`src/rtl/ym2149_vgm_writer.sv`:
```
// VGM-subset command player: fetches bytes over valid/ready, issues timed PSG
// register-write strobes and executes sample-count waits at 44.1 kHz.
module ym2149_vgm_writer #(
   parameter int SAMPLE_DIV = 45,
   parameter int WR_HIGH    = 2,
   parameter int WR_LOW     = 2
) (
   input  logic       in_clk,
   input  logic       in_rst_n,
   input  logic       in_enable,
   input  logic [7:0] in_byte,
   input  logic       in_valid,
   output logic       out_ready,
   output logic [3:0] out_reg,
   output logic [7:0] out_val,
   output logic       out_wr,
   output logic       out_busy,
   output logic       out_done,
   output logic       out_err
);

   typedef enum logic [2:0] {
      FETCH_OP, FETCH_A1, FETCH_A2, WRITE_HI, WRITE_LO, WAIT, DONE, ERROR
   } state_t;

   localparam int WR_MAX = (WR_HIGH > WR_LOW) ? WR_HIGH : WR_LOW;
   localparam int WCNT_W = (WR_MAX > 1) ? $clog2(WR_MAX) : 1;
   localparam int DIV_W  = (SAMPLE_DIV > 1) ? $clog2(SAMPLE_DIV) : 1;

   state_t            r_state;
   logic [7:0]        r_op;
   logic [7:0]        r_arg1;
   logic [15:0]       r_samples;
   logic [DIV_W-1:0]  r_div;
   logic [WCNT_W-1:0] r_wcnt;
   logic              r_ready;
   logic [3:0]        r_reg;
   logic [7:0]        r_val;
   logic              r_wr;

   state_t      w_next;
   logic        w_hs;
   logic        w_load_write;
   logic        w_load_wait;
   logic [15:0] w_wait_n;
   logic        w_div_wrap;

   assign w_hs       = in_valid && r_ready;
   assign w_div_wrap = (r_div == DIV_W'(SAMPLE_DIV - 1));

   always_comb begin
      w_next       = r_state;
      w_load_write = 1'b0;
      w_load_wait  = 1'b0;
      w_wait_n     = 16'd0;
      case (r_state)
         FETCH_OP: begin
            if (w_hs) begin
               case (in_byte)
                  8'hA0, 8'h61: w_next = FETCH_A1;
                  8'h62: begin
                     w_wait_n    = 16'd735;
                     w_load_wait = 1'b1;
                     w_next      = WAIT;
                  end
                  8'h63: begin
                     w_wait_n    = 16'd882;
                     w_load_wait = 1'b1;
                     w_next      = WAIT;
                  end
                  8'h66: w_next = DONE;
                  default: begin
                     if (in_byte[7:4] == 4'h7) begin
                        w_wait_n    = {12'h000, in_byte[3:0]} + 16'd1;
                        w_load_wait = 1'b1;
                        w_next      = WAIT;
                     end else begin
                        w_next = ERROR;
                     end
                  end
               endcase
            end
         end
         FETCH_A1: begin
            if (w_hs) w_next = FETCH_A2;
         end
         FETCH_A2: begin
            if (w_hs) begin
               if (r_op == 8'hA0) begin
                  // Register indices above 15 are swallowed without a strobe.
                  if (r_arg1[7:4] == 4'h0) begin
                     w_load_write = 1'b1;
                     w_next       = WRITE_HI;
                  end else begin
                     w_next = FETCH_OP;
                  end
               end else begin
                  w_wait_n = {in_byte, r_arg1};
                  if (w_wait_n == 16'd0) begin
                     w_next = FETCH_OP;
                  end else begin
                     w_load_wait = 1'b1;
                     w_next      = WAIT;
                  end
               end
            end
         end
         WRITE_HI: begin
            if (r_wcnt == WCNT_W'(WR_HIGH - 1)) w_next = WRITE_LO;
         end
         WRITE_LO: begin
            if (r_wcnt == WCNT_W'(WR_LOW - 1)) w_next = FETCH_OP;
         end
         WAIT: begin
            if (in_enable && w_div_wrap && (r_samples == 16'd1)) w_next = FETCH_OP;
         end
         DONE:    w_next = DONE;
         ERROR:   w_next = ERROR;
         default: w_next = ERROR;
      endcase
   end

   always_ff @(posedge in_clk or negedge in_rst_n) begin
      if (!in_rst_n) begin
         r_state   <= FETCH_OP;
         r_op      <= 8'h00;
         r_arg1    <= 8'h00;
         r_samples <= 16'd0;
         r_div     <= '0;
         r_wcnt    <= '0;
         r_ready   <= 1'b0;
         r_reg     <= 4'h0;
         r_val     <= 8'h00;
         r_wr      <= 1'b0;
      end else begin
         r_state <= w_next;
         r_ready <= in_enable &&
                    ((w_next == FETCH_OP) || (w_next == FETCH_A1) || (w_next == FETCH_A2));
         r_wr    <= (w_next == WRITE_HI);
         if (w_hs && (r_state == FETCH_OP)) r_op <= in_byte;
         if (w_hs && (r_state == FETCH_A1)) r_arg1 <= in_byte;
         if (w_load_write) begin
            r_reg <= r_arg1[3:0];
            r_val <= in_byte;
         end
         if (w_next != r_state) begin
            r_wcnt <= '0;
         end else if ((r_state == WRITE_HI) || (r_state == WRITE_LO)) begin
            r_wcnt <= r_wcnt + WCNT_W'(1);
         end
         // Divider and sample counter freeze while paused.
         if (w_load_wait) begin
            r_samples <= w_wait_n;
            r_div     <= '0;
         end else if ((r_state == WAIT) && in_enable) begin
            if (w_div_wrap) begin
               r_div     <= '0;
               r_samples <= r_samples - 16'd1;
            end else begin
               r_div <= r_div + DIV_W'(1);
            end
         end
      end
   end

   assign out_ready = r_ready;
   assign out_reg   = r_reg;
   assign out_val   = r_val;
   assign out_wr    = r_wr;
   assign out_busy  = !((r_state == FETCH_OP) || (r_state == DONE) || (r_state == ERROR));
   assign out_done  = (r_state == DONE);
   assign out_err   = (r_state == ERROR);

endmodule

```
`config.mk`:
```
export PLATFORM = asap7
export DESIGN_NAME = ym2149_vgm_writer
export DESIGN_NICKNAME = d
export VERILOG_FILES = /design/src/rtl/ym2149_vgm_writer.sv
export SDC_FILE = /design/constraint.sdc
export NUM_CORES = 1
export LEC_CHECK = 0
export ABC_AREA = 1
export BUFFER_PORTS_ARGS = -buffer_cell BUFx4_ASAP7_75t_R
export CAP_MARGIN = 20
export CELL_PAD_IN_SITES_DETAIL_PLACEMENT = 0
export CELL_PAD_IN_SITES_GLOBAL_PLACEMENT = 1
export CORE_ASPECT_RATIO = 0.75
export CORE_UTILIZATION = 50
export CORNER = BC
export DETAILED_ROUTE_END_ITERATION = 10
export HOLD_SLACK_MARGIN = 10.0
export PLACE_DENSITY = 0.92
export SYNTH_ARGS = -nofsm -noshare
export SYNTH_HDL_FRONTEND = slang
export SYNTH_SLANG_ARGS = --single-unit
```
`constraint.sdc`:
```
# times in ps, capacitances in fF
create_clock -name in_clk -period 500 [get_ports in_clk]
set_input_delay 25 -clock in_clk [delete_from_list [all_inputs] [get_ports in_clk]]
set_output_delay 25 -clock in_clk [all_outputs]
set_load 2 [all_outputs]
```
==> run_results.csv, run 1 <==
group,metric,value,unit
outcome,status,"finished clean",
critical_path,path_buf_inv,3,
timing,rsz0062_at_grt,"false",
synthesis,syn-cell-area,63.13,µm²
pwr,pwr-share-clk,0.366,
global_route,grt_pass1_wl,1989,µm
pwr,seqPwrFrac,0.537,
cts,cts_buffer_depth,2,
pwr,p_leak,42.00,nW
synthesis,synth-async-reset-ratio,1.000,
global_route,grt_util_m2,0.2293,
critical_path,r2r_end,"r_samples[14]$_DFFE_PN0P_",
layout,drive_gt1_frac,0.2065,
synthesis,synth_cell_types,33,
pwr,peakVddDrop,1422,µV
worst_hold_path,hp-start,"in_enable",
timing,period_minus_slack,333.8,ps
critical_path,crit_chain,"INVx3 -> NAND3x1 -> AOI21x1 -> INVx1 -> NOR2x1 -> OAI21x1 -> INVx1 -> NOR2x1 -> OAI21x1 -> NAND2x1",
die,row_count,35,
synthesis,synth-seq-cells,56,
critical_path,startpoint_type,"flip-flop",
place,gp_congestion,0.5874,
critical_path,cp_max_fo,22,
synthesis,yosys_warnings,1,
timing,relSlewSlack,0.4311,
cts,cts_resized,0,
critical_path,cp.required,532,ps
die,ioPinCount,29,
cts,cts.clk_slew.worst_paths,24,ps
timing,slew_violations,0,
drt,drc,0,
layout,largest_register,"r_samples",
critical_path,slowest_delay,75,ps
global_route,grt_busiest_layer,"M2",
layout,largest_reg_flops,16,
synthesis,synth.top_cells.by_count,"NOR2x1, NAND2x1, INVx1",
pwr,internal_power,0.0001654,W
timing,max_freq,2996,MHz
place,port_buffers,28,
critical_path,reg2regPathDepth,10,
critical_path,slowest_stage,"OAI21x1",
global_route,grt_max_degree,52,
die,die-area,175.7,µm²
critical_path,r2r_start,"r_state[1]$_DFF_PN0_",
place,dp_hpwl,919.1,µm
drt,ant_nets,0,
synthesis,synth.most_common_cell,"NOR2x1",
synthesis,synth_area_leaders,"DFFASRHQNx1, NOR2x1, NAND2x1",
drt,num_vias,4362,
pwr,power_density,3428,nW/µm²
cts,cts_root_buffer,"BUFx4",
critical_path,arrival,366,ps
critical_path,crit_path_end_kind,"flip-flop",
layout,final_core_util,0.5750,
timing,setup-tns-final,0,ps
timing,skew,3.979,ps
timing,finalSetupViolations,0,
drt,via_per_inst,6.700,
layout,fin_nets,592,
worst_hold_path,whs_path_depth,2,
cts,cts.sinks,56,
worst_hold_path,hold_class,"primary input to flip-flop",
cts,numCtsBuffers,5,
cts,insertion_delay,46,ps
timing,finalHoldViolCount,0,
drt,first_pass_iters,4,
worst_hold_path,hold_path_end,"out_ready$_DFF_PN0_",
flow_run,drv_cap,0,
layout,diodes,0,
die,fp.dieH,11.73,µm
timing,tightest_slew,182.0,ps
global_route,grt_use_m4,0.01967,
synthesis,ys_seq_area_frac,0.3363,
cts,cts_tree,"done",
synthesis,synth_top_area_frac,0.3363,
global_route,overflow,0,
synthesis,syn_avg_cell_area,0.1275,µm²
critical_path,crit_type,"flip-flop to flip-flop",
layout,syn_to_final_growth,11.09,%
drt,routed_wl,1204,µm
synthesis,syn-instance-count,495,
global_route,grt_usage,0.08755,
drt,drt_iter0_drc,68,
global_route,grt_pass1_vias,4076,
timing,period_share,0.6675,
global_route,m3_usage,0.1662,
synthesis,synth_top_flop_cell,"DFFASRHQNx1",
die,initial_core_util,0.5176,
critical_path,crit_family,"compound AO/OA/AOI/OAI gates",
pwr,p_sw,0.00007491,W
synthesis,synth_largest_area_cell,"DFFASRHQNx1",
pwr,p_sw_frac,0.3116,
critical_path,reg2reg_setup_slack,166,ps
die,core_area,122.0,µm²
drt,wl_per_cell,1.849,µm
cts,cts_max_level,2,
die,die_x,14.97,µm
pwr,power_frac_comb,0.097,
==> kinds of logic (layout without fill, tap and decap cells) <==
| kind of cell | after synthesis | in the layout | synth area share |
|---|---|---|---|
| simple gates | 231 | 231 | 0.3704 |
| compound gates | 109 | 109 | 0.1848 |
| buf+inv | 89 | 120 | 0.08499 |
| flops | 56 | 56 | 0.3363 |
| xor+xnor | 9 | 9 | 0.02286 |
| other cells | 1 | 56 | 0.0006928 |
==> cells in the final DEF (no fill, tap or decap) <==
cell         instances
INVx4                2
OA211x2              3
AO21x1              37
OR2x2                2
BUFx4               33
DFFASRHQNx1         56
NAND3x2              2
AND3x4               1
OAI21x1             32
NOR2x2              12
BUFx2               12
AND2x2               9
NOR3x1               7
OR4x1                4
INVx5                1
INVx2                7
AND3x1              13
NOR2x1              88
XNOR2x2              2
OAI22x1              1
AOI22x1              4
INVx3                5
INVx1               60
NAND2x2             10
NAND2x1             72
AOI21x1             19
AOI211x1             1
XOR2x2               7
TIEHIx1             56
NAND3x1             11
OA21x2              12
==> worst max path at each step <==
stage / from / to / slack (ps) / depth (start not counted)
2_1_floorplan: r_samples[1]$_DFFE_PN0P_ / r_samples[14]$_DFFE_PN0P_ / 287 / 7
3_3_place_gp: r_state[1]$_DFF_PN0_ / r_samples[14]$_DFFE_PN0P_ / 183 / 10
3_5_place_dp: r_state[1]$_DFF_PN0_ / r_samples[14]$_DFFE_PN0P_ / 175 / 10
4_1_cts: r_state[1]$_DFF_PN0_ / r_samples[14]$_DFFE_PN0P_ / 170 / 10
5_1_grt: r_state[1]$_DFF_PN0_ / r_samples[14]$_DFFE_PN0P_ / 154 / 10
6_report: r_state[1]$_DFF_PN0_ / r_samples[14]$_DFFE_PN0P_ / 166 / 10
==> worst reg2reg max path, stage delays in order (launching register included) <==
cell,delay (ps)
DFFASRHQNx1,74
INVx3,22
NAND3x1,20
AOI21x1,14
INVx1,10
NOR2x1,11
OAI21x1,75
INVx1,55
NOR2x1,18
OAI21x1,11
NAND2x1,11
==> through the flow <==
stage          setup WS (ps)  instances  power (W)  area (µm²)  hold WS, ps
6_report               166.2        651  0.0002404       70.13        12.10
5_1_grt                153.9        651  0.0002479       70.13        10.30
4_1_cts                170.3        651  0.0002416       70.13        10.86
3_5_place_dp           175.1        632  0.0001547       68.56        42.53
3_3_place_gp           183.2        632  0.0001546       68.56        42.06
2_1_floorplan          286.9        550  0.0001476       65.54        8.097
==> cell type report <==
class                           count  area, µm²
Fill cell                         668      51.83
Clock inverter                      2     0.1895
Tap cell                           70      2.041
Clock buffer                        6     0.5832
Inverter                           73      3.485
Sequential cell                    56      21.23
Tie cell                           56      2.449
Multi-Input combinational cell    349      36.49
Timing Repair Buffer               39      3.660
==> power groups by stage <==
stage	logic [W]	registers (W)	clock network, W
2_1_floorplan	0.0000143	0.000133	0
3_3_place_gp	0.0000212	0.000133	0
3_5_place_dp	0.0000213	0.000133	0
4_1_cts	0.0000233	0.000129	0.0000893
5_1_grt	0.0000249	0.000129	0.0000940
6_report	0.0000234	0.000129	0.0000879
==> timing repair <==
item                      4_1_cts  5_1_grt
setup buffers                   0        0
hold endpoints to repair       78        0
hold buffers                   11        0
==> per-layer routing <==
metal  wire (µm)  vias up
M2           507     2438
M7             0        -
M6             0        0
M1             -     1666
M3           562      240
M4           117       18
M5            17        0
(Power assumes the default switching activity.)
==> inputs of run 2 (changes only) <==
--- a/config.mk
+++ b/config.mk
@@ -5,17 +5,17 @@
 export SDC_FILE = /design/constraint.sdc
 export NUM_CORES = 1
 export LEC_CHECK = 0
-export ABC_AREA = 1
+export ABC_AREA = 0
 export BUFFER_PORTS_ARGS = -buffer_cell BUFx4_ASAP7_75t_R
 export CAP_MARGIN = 20
 export CELL_PAD_IN_SITES_DETAIL_PLACEMENT = 0
 export CELL_PAD_IN_SITES_GLOBAL_PLACEMENT = 1
 export CORE_ASPECT_RATIO = 0.75
-export CORE_UTILIZATION = 50
+export CORE_UTILIZATION = 44
 export CORNER = BC
 export DETAILED_ROUTE_END_ITERATION = 10
 export HOLD_SLACK_MARGIN = 10.0
-export PLACE_DENSITY = 0.92
+export PLACE_DENSITY = 0.87
 export SYNTH_ARGS = -nofsm -noshare
 export SYNTH_HDL_FRONTEND = slang
 export SYNTH_SLANG_ARGS = --single-unit
==> constraint.sdc (replaced) <==
# times in ps, capacitances in fF
create_clock -name in_clk -period 290 [get_ports in_clk]
set_input_delay 14.5 -clock in_clk [delete_from_list [all_inputs] [get_ports in_clk]]
set_output_delay 14.5 -clock in_clk [all_outputs]
set_load 2 [all_outputs]
==> run_results.csv, run 2 <==
group,metric,value,unit
outcome,status,"finished clean",
layout,drive_gt1_frac,0.2841,
pwr,p_sw_frac,0.2956,
global_route,overflow,0,
global_route,grt_pass1_wl,1648,µm
cts,cts_max_level,2,
die,die-area,159.5,µm²
synthesis,yosys_warnings,1,
critical_path,crit_family,"simple AND/OR/NAND/NOR gates",
die,die_x,14.25,µm
synthesis,syn-cell-area,49.54,µm²
critical_path,arrival,301,ps
synthesis,syn_avg_cell_area,0.1396,µm²
layout,syn_to_final_growth,16.80,%
layout,fin_nets,465,
critical_path,slowest_stage,"DFFASRHQNx1",
place,port_buffers,28,
pwr,power_density,7296,nW/µm²
critical_path,reg2reg_setup_slack,23,ps
timing,skew,3.615,ps
drt,wl_m2,450,µm
synthesis,ys_seq_area_frac,0.4285,
synthesis,synth_cell_types,37,
synthesis,synth-seq-cells,56,
layout,final_cell_mix,"DFFASRHQNx1, TIEHIx1, INVx1, BUFx4",
cts,cts_resized,0,
layout,seqCellArea,21.23,µm²
timing,setup-tns-final,0,ps
die,row_count,33,
timing,tightest_slew,198.4,ps
drt,ant_nets,0,
critical_path,crit_path_end_kind,"flip-flop",
die,core_area,108.7,µm²
cts,insertion_delay,45,ps
global_route,grt_pass1_vias,3345,
timing,relSlewSlack,0.3799,
drt,wl_per_cell,1.981,µm
layout,diodes,0,
flow_run,drv_cap,0,
cts,cts.clk_slew.worst_paths,23,ps
drt,routed-wl-m4,104,µm
critical_path,crit_type,"flip-flop to flip-flop",
cts,cts_buffer_depth,2,
cts,cts_tree,"done",
timing,rsz0062_at_grt,"false",
cts,ctsHoldBuffers,22,
layout,multi_input_area,24.60,µm²
pwr,seqPwrFrac,0.546,
place,gp_congestion,0.5453,
critical_path,r2r_end,"out_ready$_DFF_PN0_",
drt,via_per_inst,7.081,
pwr,p_leak,34.30,nW
place,dp_hpwl,718.3,µm
timing,finalSetupViolations,0,
synthesis,synth-async-reset-ratio,1.000,
die,ioPinCount,29,
timing,max_freq,3739,MHz
synthesis,synth_top_area_frac,0.4285,
critical_path,crit_chain,"INVx1 -> OR5x1 -> AO21x1 -> OA22x2 -> AND3x1 -> AO21x1 -> AND4x1 -> BUFx2",
pwr,p_sw,0.0001248,W
timing,slew_violations,0,
synthesis,synth.top_cells.by_count,"DFFASRHQNx1, INVx1, AO21x1, NAND2x1, OA21x2",
timing,holdWs,15.69,ps
pwr,internal_power,0.0002974,W
die,initial_core_util,0.4556,
critical_path,slowest_delay,66,ps
pwr,power_frac_comb,0.104,
worst_hold_path,hold_path_end,"r_samples[8]$_DFFE_PN0P_",
worst_hold_path,hp-start,"in_byte[0]",
worst_hold_path,hold_class,"primary input to flip-flop",
global_route,grt_usage,0.07914,
critical_path,r2r_start,"r_state[0]$_DFF_PN0_",
drt,routed_wl,1030,µm
pwr,peakVddDrop,2405,µV
die,fp.dieH,11.19,µm
drt,wl_m3,463,µm
layout,largest_register,"r_samples",
timing,period_share,0.9221,
drt,first_pass_iters,2,
worst_hold_path,whs_path_depth,5,
cts,cts_root_buffer,"BUFx4",
cts,numCtsBuffers,5,
critical_path,cp_max_fo,8,
critical_path,startpoint_type,"flip-flop",
timing,finalHoldViolCount,0,
cts,cts.sinks,56,
synthesis,synth.most_common_cell,"DFFASRHQNx1",
cts,post-cts-setup-buffers,0,
drt,drc,0,
synthesis,syn-instance-count,355,
layout,final_core_util,0.5322,
drt,dr.max_layer_used,"M5",
layout,fillers,596,
synthesis,synth_top_flop_cell,"DFFASRHQNx1",
synthesis,synth_area_leaders,"DFFASRHQNx1, OA21x2, AO21x1",
timing,period_minus_slack,267.4,ps
layout,largest_reg_flops,16,
critical_path,path_buf_inv,2,
synthesis,synth_largest_area_cell,"DFFASRHQNx1",
critical_path,cpMostUsedCell,"AO21x1",
critical_path,reg2regPathDepth,8,
critical_path,cp.required,324,ps
global_route,grt_max_degree,57,
pwr,pwr-share-clk,0.350,
drt,num_vias,3682,
drt,drt_iter0_drc,83,
[run 2: cell families (layout without fill, tap and decap cells)]
kind of cell	Yosys count	in the layout	share of synthesized area
compound gates	96	96	0.2181
xor+xnor	10	10	0.03237
buf+inv	64	108	0.07416
flops	56	56	0.4285
other cells	1	56	0.0008829
simple gates	128	128	0.2460
[run 2: power by group through the flow]
stage | registers (W) | clock network (W) | logic [W]
6_report | 0.000231 | 0.000148 | 0.0000438
5_1_grt | 0.000231 | 0.000158 | 0.0000463
4_1_cts | 0.000230 | 0.000151 | 0.0000435
3_5_place_dp | 0.000237 | 0 | 0.0000368
3_3_place_gp | 0.000237 | 0 | 0.0000366
2_1_floorplan | 0.000237 | 0 | 0.0000255
[run 2: per-stage QoR]
| stage | total power [W] | worst slack, ps | area (µm²) | cells |
|---|---|---|---|---|
| after global routing | 0.0004355 | 16.69 | 57.87 | 520 |
| final | 0.0004222 | 22.58 | 57.87 | 520 |
| after global placement | 0.0002740 | 40.04 | 55.51 | 490 |
| after detailed placement | 0.0002743 | 36.10 | 55.51 | 490 |
| after floorplan | 0.0002623 | 46.10 | 51.95 | 410 |
| after CTS | 0.0004246 | 24.86 | 57.87 | 520 |
[run 2: cell type report]
cell class	instances	share of cell area
Clock buffer	7	0.01134
Tap cell	66	0.03326
Tie cell	56	0.04233
Clock inverter	1	0.001764
Multi-Input combinational cell	234	0.4250
Inverter	45	0.03477
Sequential cell	56	0.3668
Timing Repair Buffer	55	0.08466
[run 2: worst register-to-register path, stage delays in order, from the launching register on]
cell	delay [ps]
DFFASRHQNx1	66
INVx1	35
OR5x1	23
AO21x1	27
OA22x2	28
AND3x1	27
AO21x1	15
AND4x1	22
BUFx2	13
[run 2: worst max-delay path by stage]
stage	start	to	slack (ps)	depth (start not counted)
6_report	r_state[0]$_DFF_PN0_	out_ready$_DFF_PN0_	23	8
5_1_grt	r_state[0]$_DFF_PN0_	out_ready$_DFF_PN0_	17	8
4_1_cts	r_state[0]$_DFF_PN0_	out_ready$_DFF_PN0_	25	8
3_5_place_dp	r_state[0]$_DFF_PN0_	r_div[4]$_DFFE_PN0P_	36	7
3_3_place_gp	r_state[0]$_DFF_PN0_	r_div[4]$_DFFE_PN0P_	40	7
2_1_floorplan	r_state[0]$_DFF_PN0_	r_div[4]$_DFFE_PN0P_	46	8
[run 2: routing by layer]
layer,track usage,vias to the layer above
M1,-,1371
M5,0.009299,0
M2,0.2093,2048
M4,0.02168,22
M6,0,0
M7,0,-
M3,0.1458,241
==> inputs of run 3 (changes only) <==
--- a/config.mk
+++ b/config.mk
@@ -8,14 +8,12 @@
 export ABC_AREA = 0
 export BUFFER_PORTS_ARGS = -buffer_cell BUFx4_ASAP7_75t_R
 export CAP_MARGIN = 20
-export CELL_PAD_IN_SITES_DETAIL_PLACEMENT = 0
-export CELL_PAD_IN_SITES_GLOBAL_PLACEMENT = 1
 export CORE_ASPECT_RATIO = 0.75
-export CORE_UTILIZATION = 44
+export CORE_UTILIZATION = 30
 export CORNER = BC
 export DETAILED_ROUTE_END_ITERATION = 10
 export HOLD_SLACK_MARGIN = 10.0
-export PLACE_DENSITY = 0.87
+export PLACE_DENSITY = 0.58
 export SYNTH_ARGS = -nofsm -noshare
 export SYNTH_HDL_FRONTEND = slang
 export SYNTH_SLANG_ARGS = --single-unit
==> run_results.csv, run 3 (same netlist as run 2, synthesis figures left out) <==
group,metric,value,unit
timing,skew,3.643,ps
critical_path,reg2regPathDepth,8,
die,initial_core_util,0.3100,
layout,diodes,0,
drt,ant_nets,0,
critical_path,cp_max_fo,11,
cts,cts_buffer_depth,2,
cts,cts.sinks,56,
place,dp_hpwl,775.8,µm
layout,syn_to_final_growth,17.66,%
cts,insertion_delay,46,ps
timing,period_share,0.9296,
layout,final_core_util,0.3648,
critical_path,endpoint,"out_ready$_DFF_PN0_",
drt,num_vias,3699,
die,row_count,40,
pwr,power_density,7466,nW/µm²
global_route,grt_pass1_vias,3312,
cts,cts_root_buffer,"BUFx4",
critical_path,r2r_start,"r_state[2]$_DFF_PN0_",
timing,slew_violations,0,
critical_path,crit_path_end_kind,"flip-flop",
place,gp_congestion,0.5534,
drt,wl_m2,509,µm
layout,final_cell_mix,"DFFASRHQNx1, TIEHIx1, INVx1, BUFx4",
critical_path,crit_type,"flip-flop to flip-flop",
timing,rsz0062_at_grt,"false",
critical_path,arrival,304,ps
die,fp.dieH,13.13,µm
cts,cts.clk_slew.worst_paths,23,ps
drt,drc,0,
timing,setup-tns-final,0,ps
cts,cts_tree,"done",
die,die_x,16.84,µm
critical_path,r2r_end,"out_ready$_DFF_PN0_",
drt,first_pass_iters,3,
global_route,grt_usage,0.06100,
timing,finalSetupViolations,0,
drt,routed_wl,1099,µm
die,core_area,159.8,µm²
layout,fillers,752,
drt,wl_per_cell,2.062,µm
drt,routed-wl-m4,102,µm
pwr,p_leak,34.35,nW
die,die-area,221.1,µm²
global_route,grt_pass1_wl,1739,µm
cts,numCtsBuffers,5,
die,ioPinCount,29,
layout,largest_register,"r_samples",
pwr,peakVddDrop,2608,µV
drt,wl_m3,470,µm
drt,drt_iter0_drc,86,
critical_path,startpoint_type,"flip-flop",
cts,cts_max_level,2,
critical_path,cp.required,325,ps
critical_path,critPathLaunch,"r_state[2]$_DFF_PN0_",
place,port_buffers,28,
outcome,status,"finished clean",
flow_run,drv_cap,0,
worst_hold_path,hold_class,"primary input to flip-flop",
timing,finalHoldViolCount,0,
global_route,overflow,0,
timing,period_minus_slack,269.6,ps
drt,via_per_inst,6.940,
timing,tightest_slew,194.4,ps
global_route,grt_max_degree,57,
layout,largest_reg_flops,16,
timing,relSlewSlack,0.3925,
layout,fin_nets,464,
critical_path,reg2reg_setup_slack,20,ps
timing,max_freq,3710,MHz
layout,drive_gt1_frac,0.2826,
-- run 3: repair_timing --
action,4_1_cts,5_1_grt
hold endpoints to repair,87,0
setup buffers,0,0
hold buffers,21,0
gates resized for setup,0,0
endpoints found under the setup margin,0,0
-- run 3: worst min-delay path by stage --
stage | from | endpoint | cells after the start | slack [ps]
floorplan | in_rst_n | out_ready$_DFF_PN0_ | 0 | -2
global placement | in_enable | out_ready$_DFF_PN0_ | 2 | 34
detailed placement | in_enable | out_ready$_DFF_PN0_ | 2 | 34
CTS | in_valid | r_op[1]$_DFFE_PN0P_ | 3 | 12
global route | in_valid | r_op[1]$_DFFE_PN0P_ | 3 | 13
finish | in_valid | r_op[1]$_DFFE_PN0P_ | 3 | 14
-- run 3: power by group --
part | leakage (nW) | internal (W) | switching, W | total (W)
registers | 6.85 | 0.000228 | 0.00000293 | 0.000231
clock network | 0.641 | 0.0000640 | 0.0000968 | 0.000161
logic | 26.9 | 0.0000159 | 0.0000278 | 0.0000438
total | 34.3 | 0.000308 | 0.000128 | 0.000435
-- run 3: cell type report --
type / instances / area, µm² / area share
Multi-Input combinational cell: 234 / 24.60 / 0.4220
Tie cell: 56 / 2.449 / 0.04202
Clock inverter: 1 / 0.08748 / 0.001501
Inverter: 45 / 2.012 / 0.03452
Tap cell: 80 / 2.333 / 0.04002
Sequential cell: 56 / 21.23 / 0.3642
Clock buffer: 7 / 0.7582 / 0.01301
Timing Repair Buffer: 54 / 4.826 / 0.08279
-- run 3: metrics by stage --
stage / cell area, µm² / total power, W / worst slack (ps) / cells / hold slack [ps]
floorplan: 51.95 / 0.0002623 / 46.10 / 410 / -2.404
global placement: 55.91 / 0.0002746 / 38.92 / 504 / 34.26
detailed placement: 55.91 / 0.0002749 / 36.65 / 504 / 34.18
CTS: 58.29 / 0.0004377 / 22.88 / 533 / 12.12
global route: 58.29 / 0.0004484 / 13.39 / 533 / 12.98
finish: 58.29 / 0.0004352 / 20.42 / 533 / 13.60
-- run 3: critical path, cell delays in order (launching register included) --
cell and delay, ps:
DFFASRHQNx1 68, INVx1 34, OR5x1 24, AO21x1 27, OA22x2 29, AND3x1 27, AO21x1 15, AND4x1 22
BUFx2 13
-- run 3: metal layers --
metal	GRT usage	share of wire
M4	0.01689	0.093
M6	0	0
M2	0.1718	0.46
M3	0.1021	0.43
M5	0.01038	0.015
M7	0	0
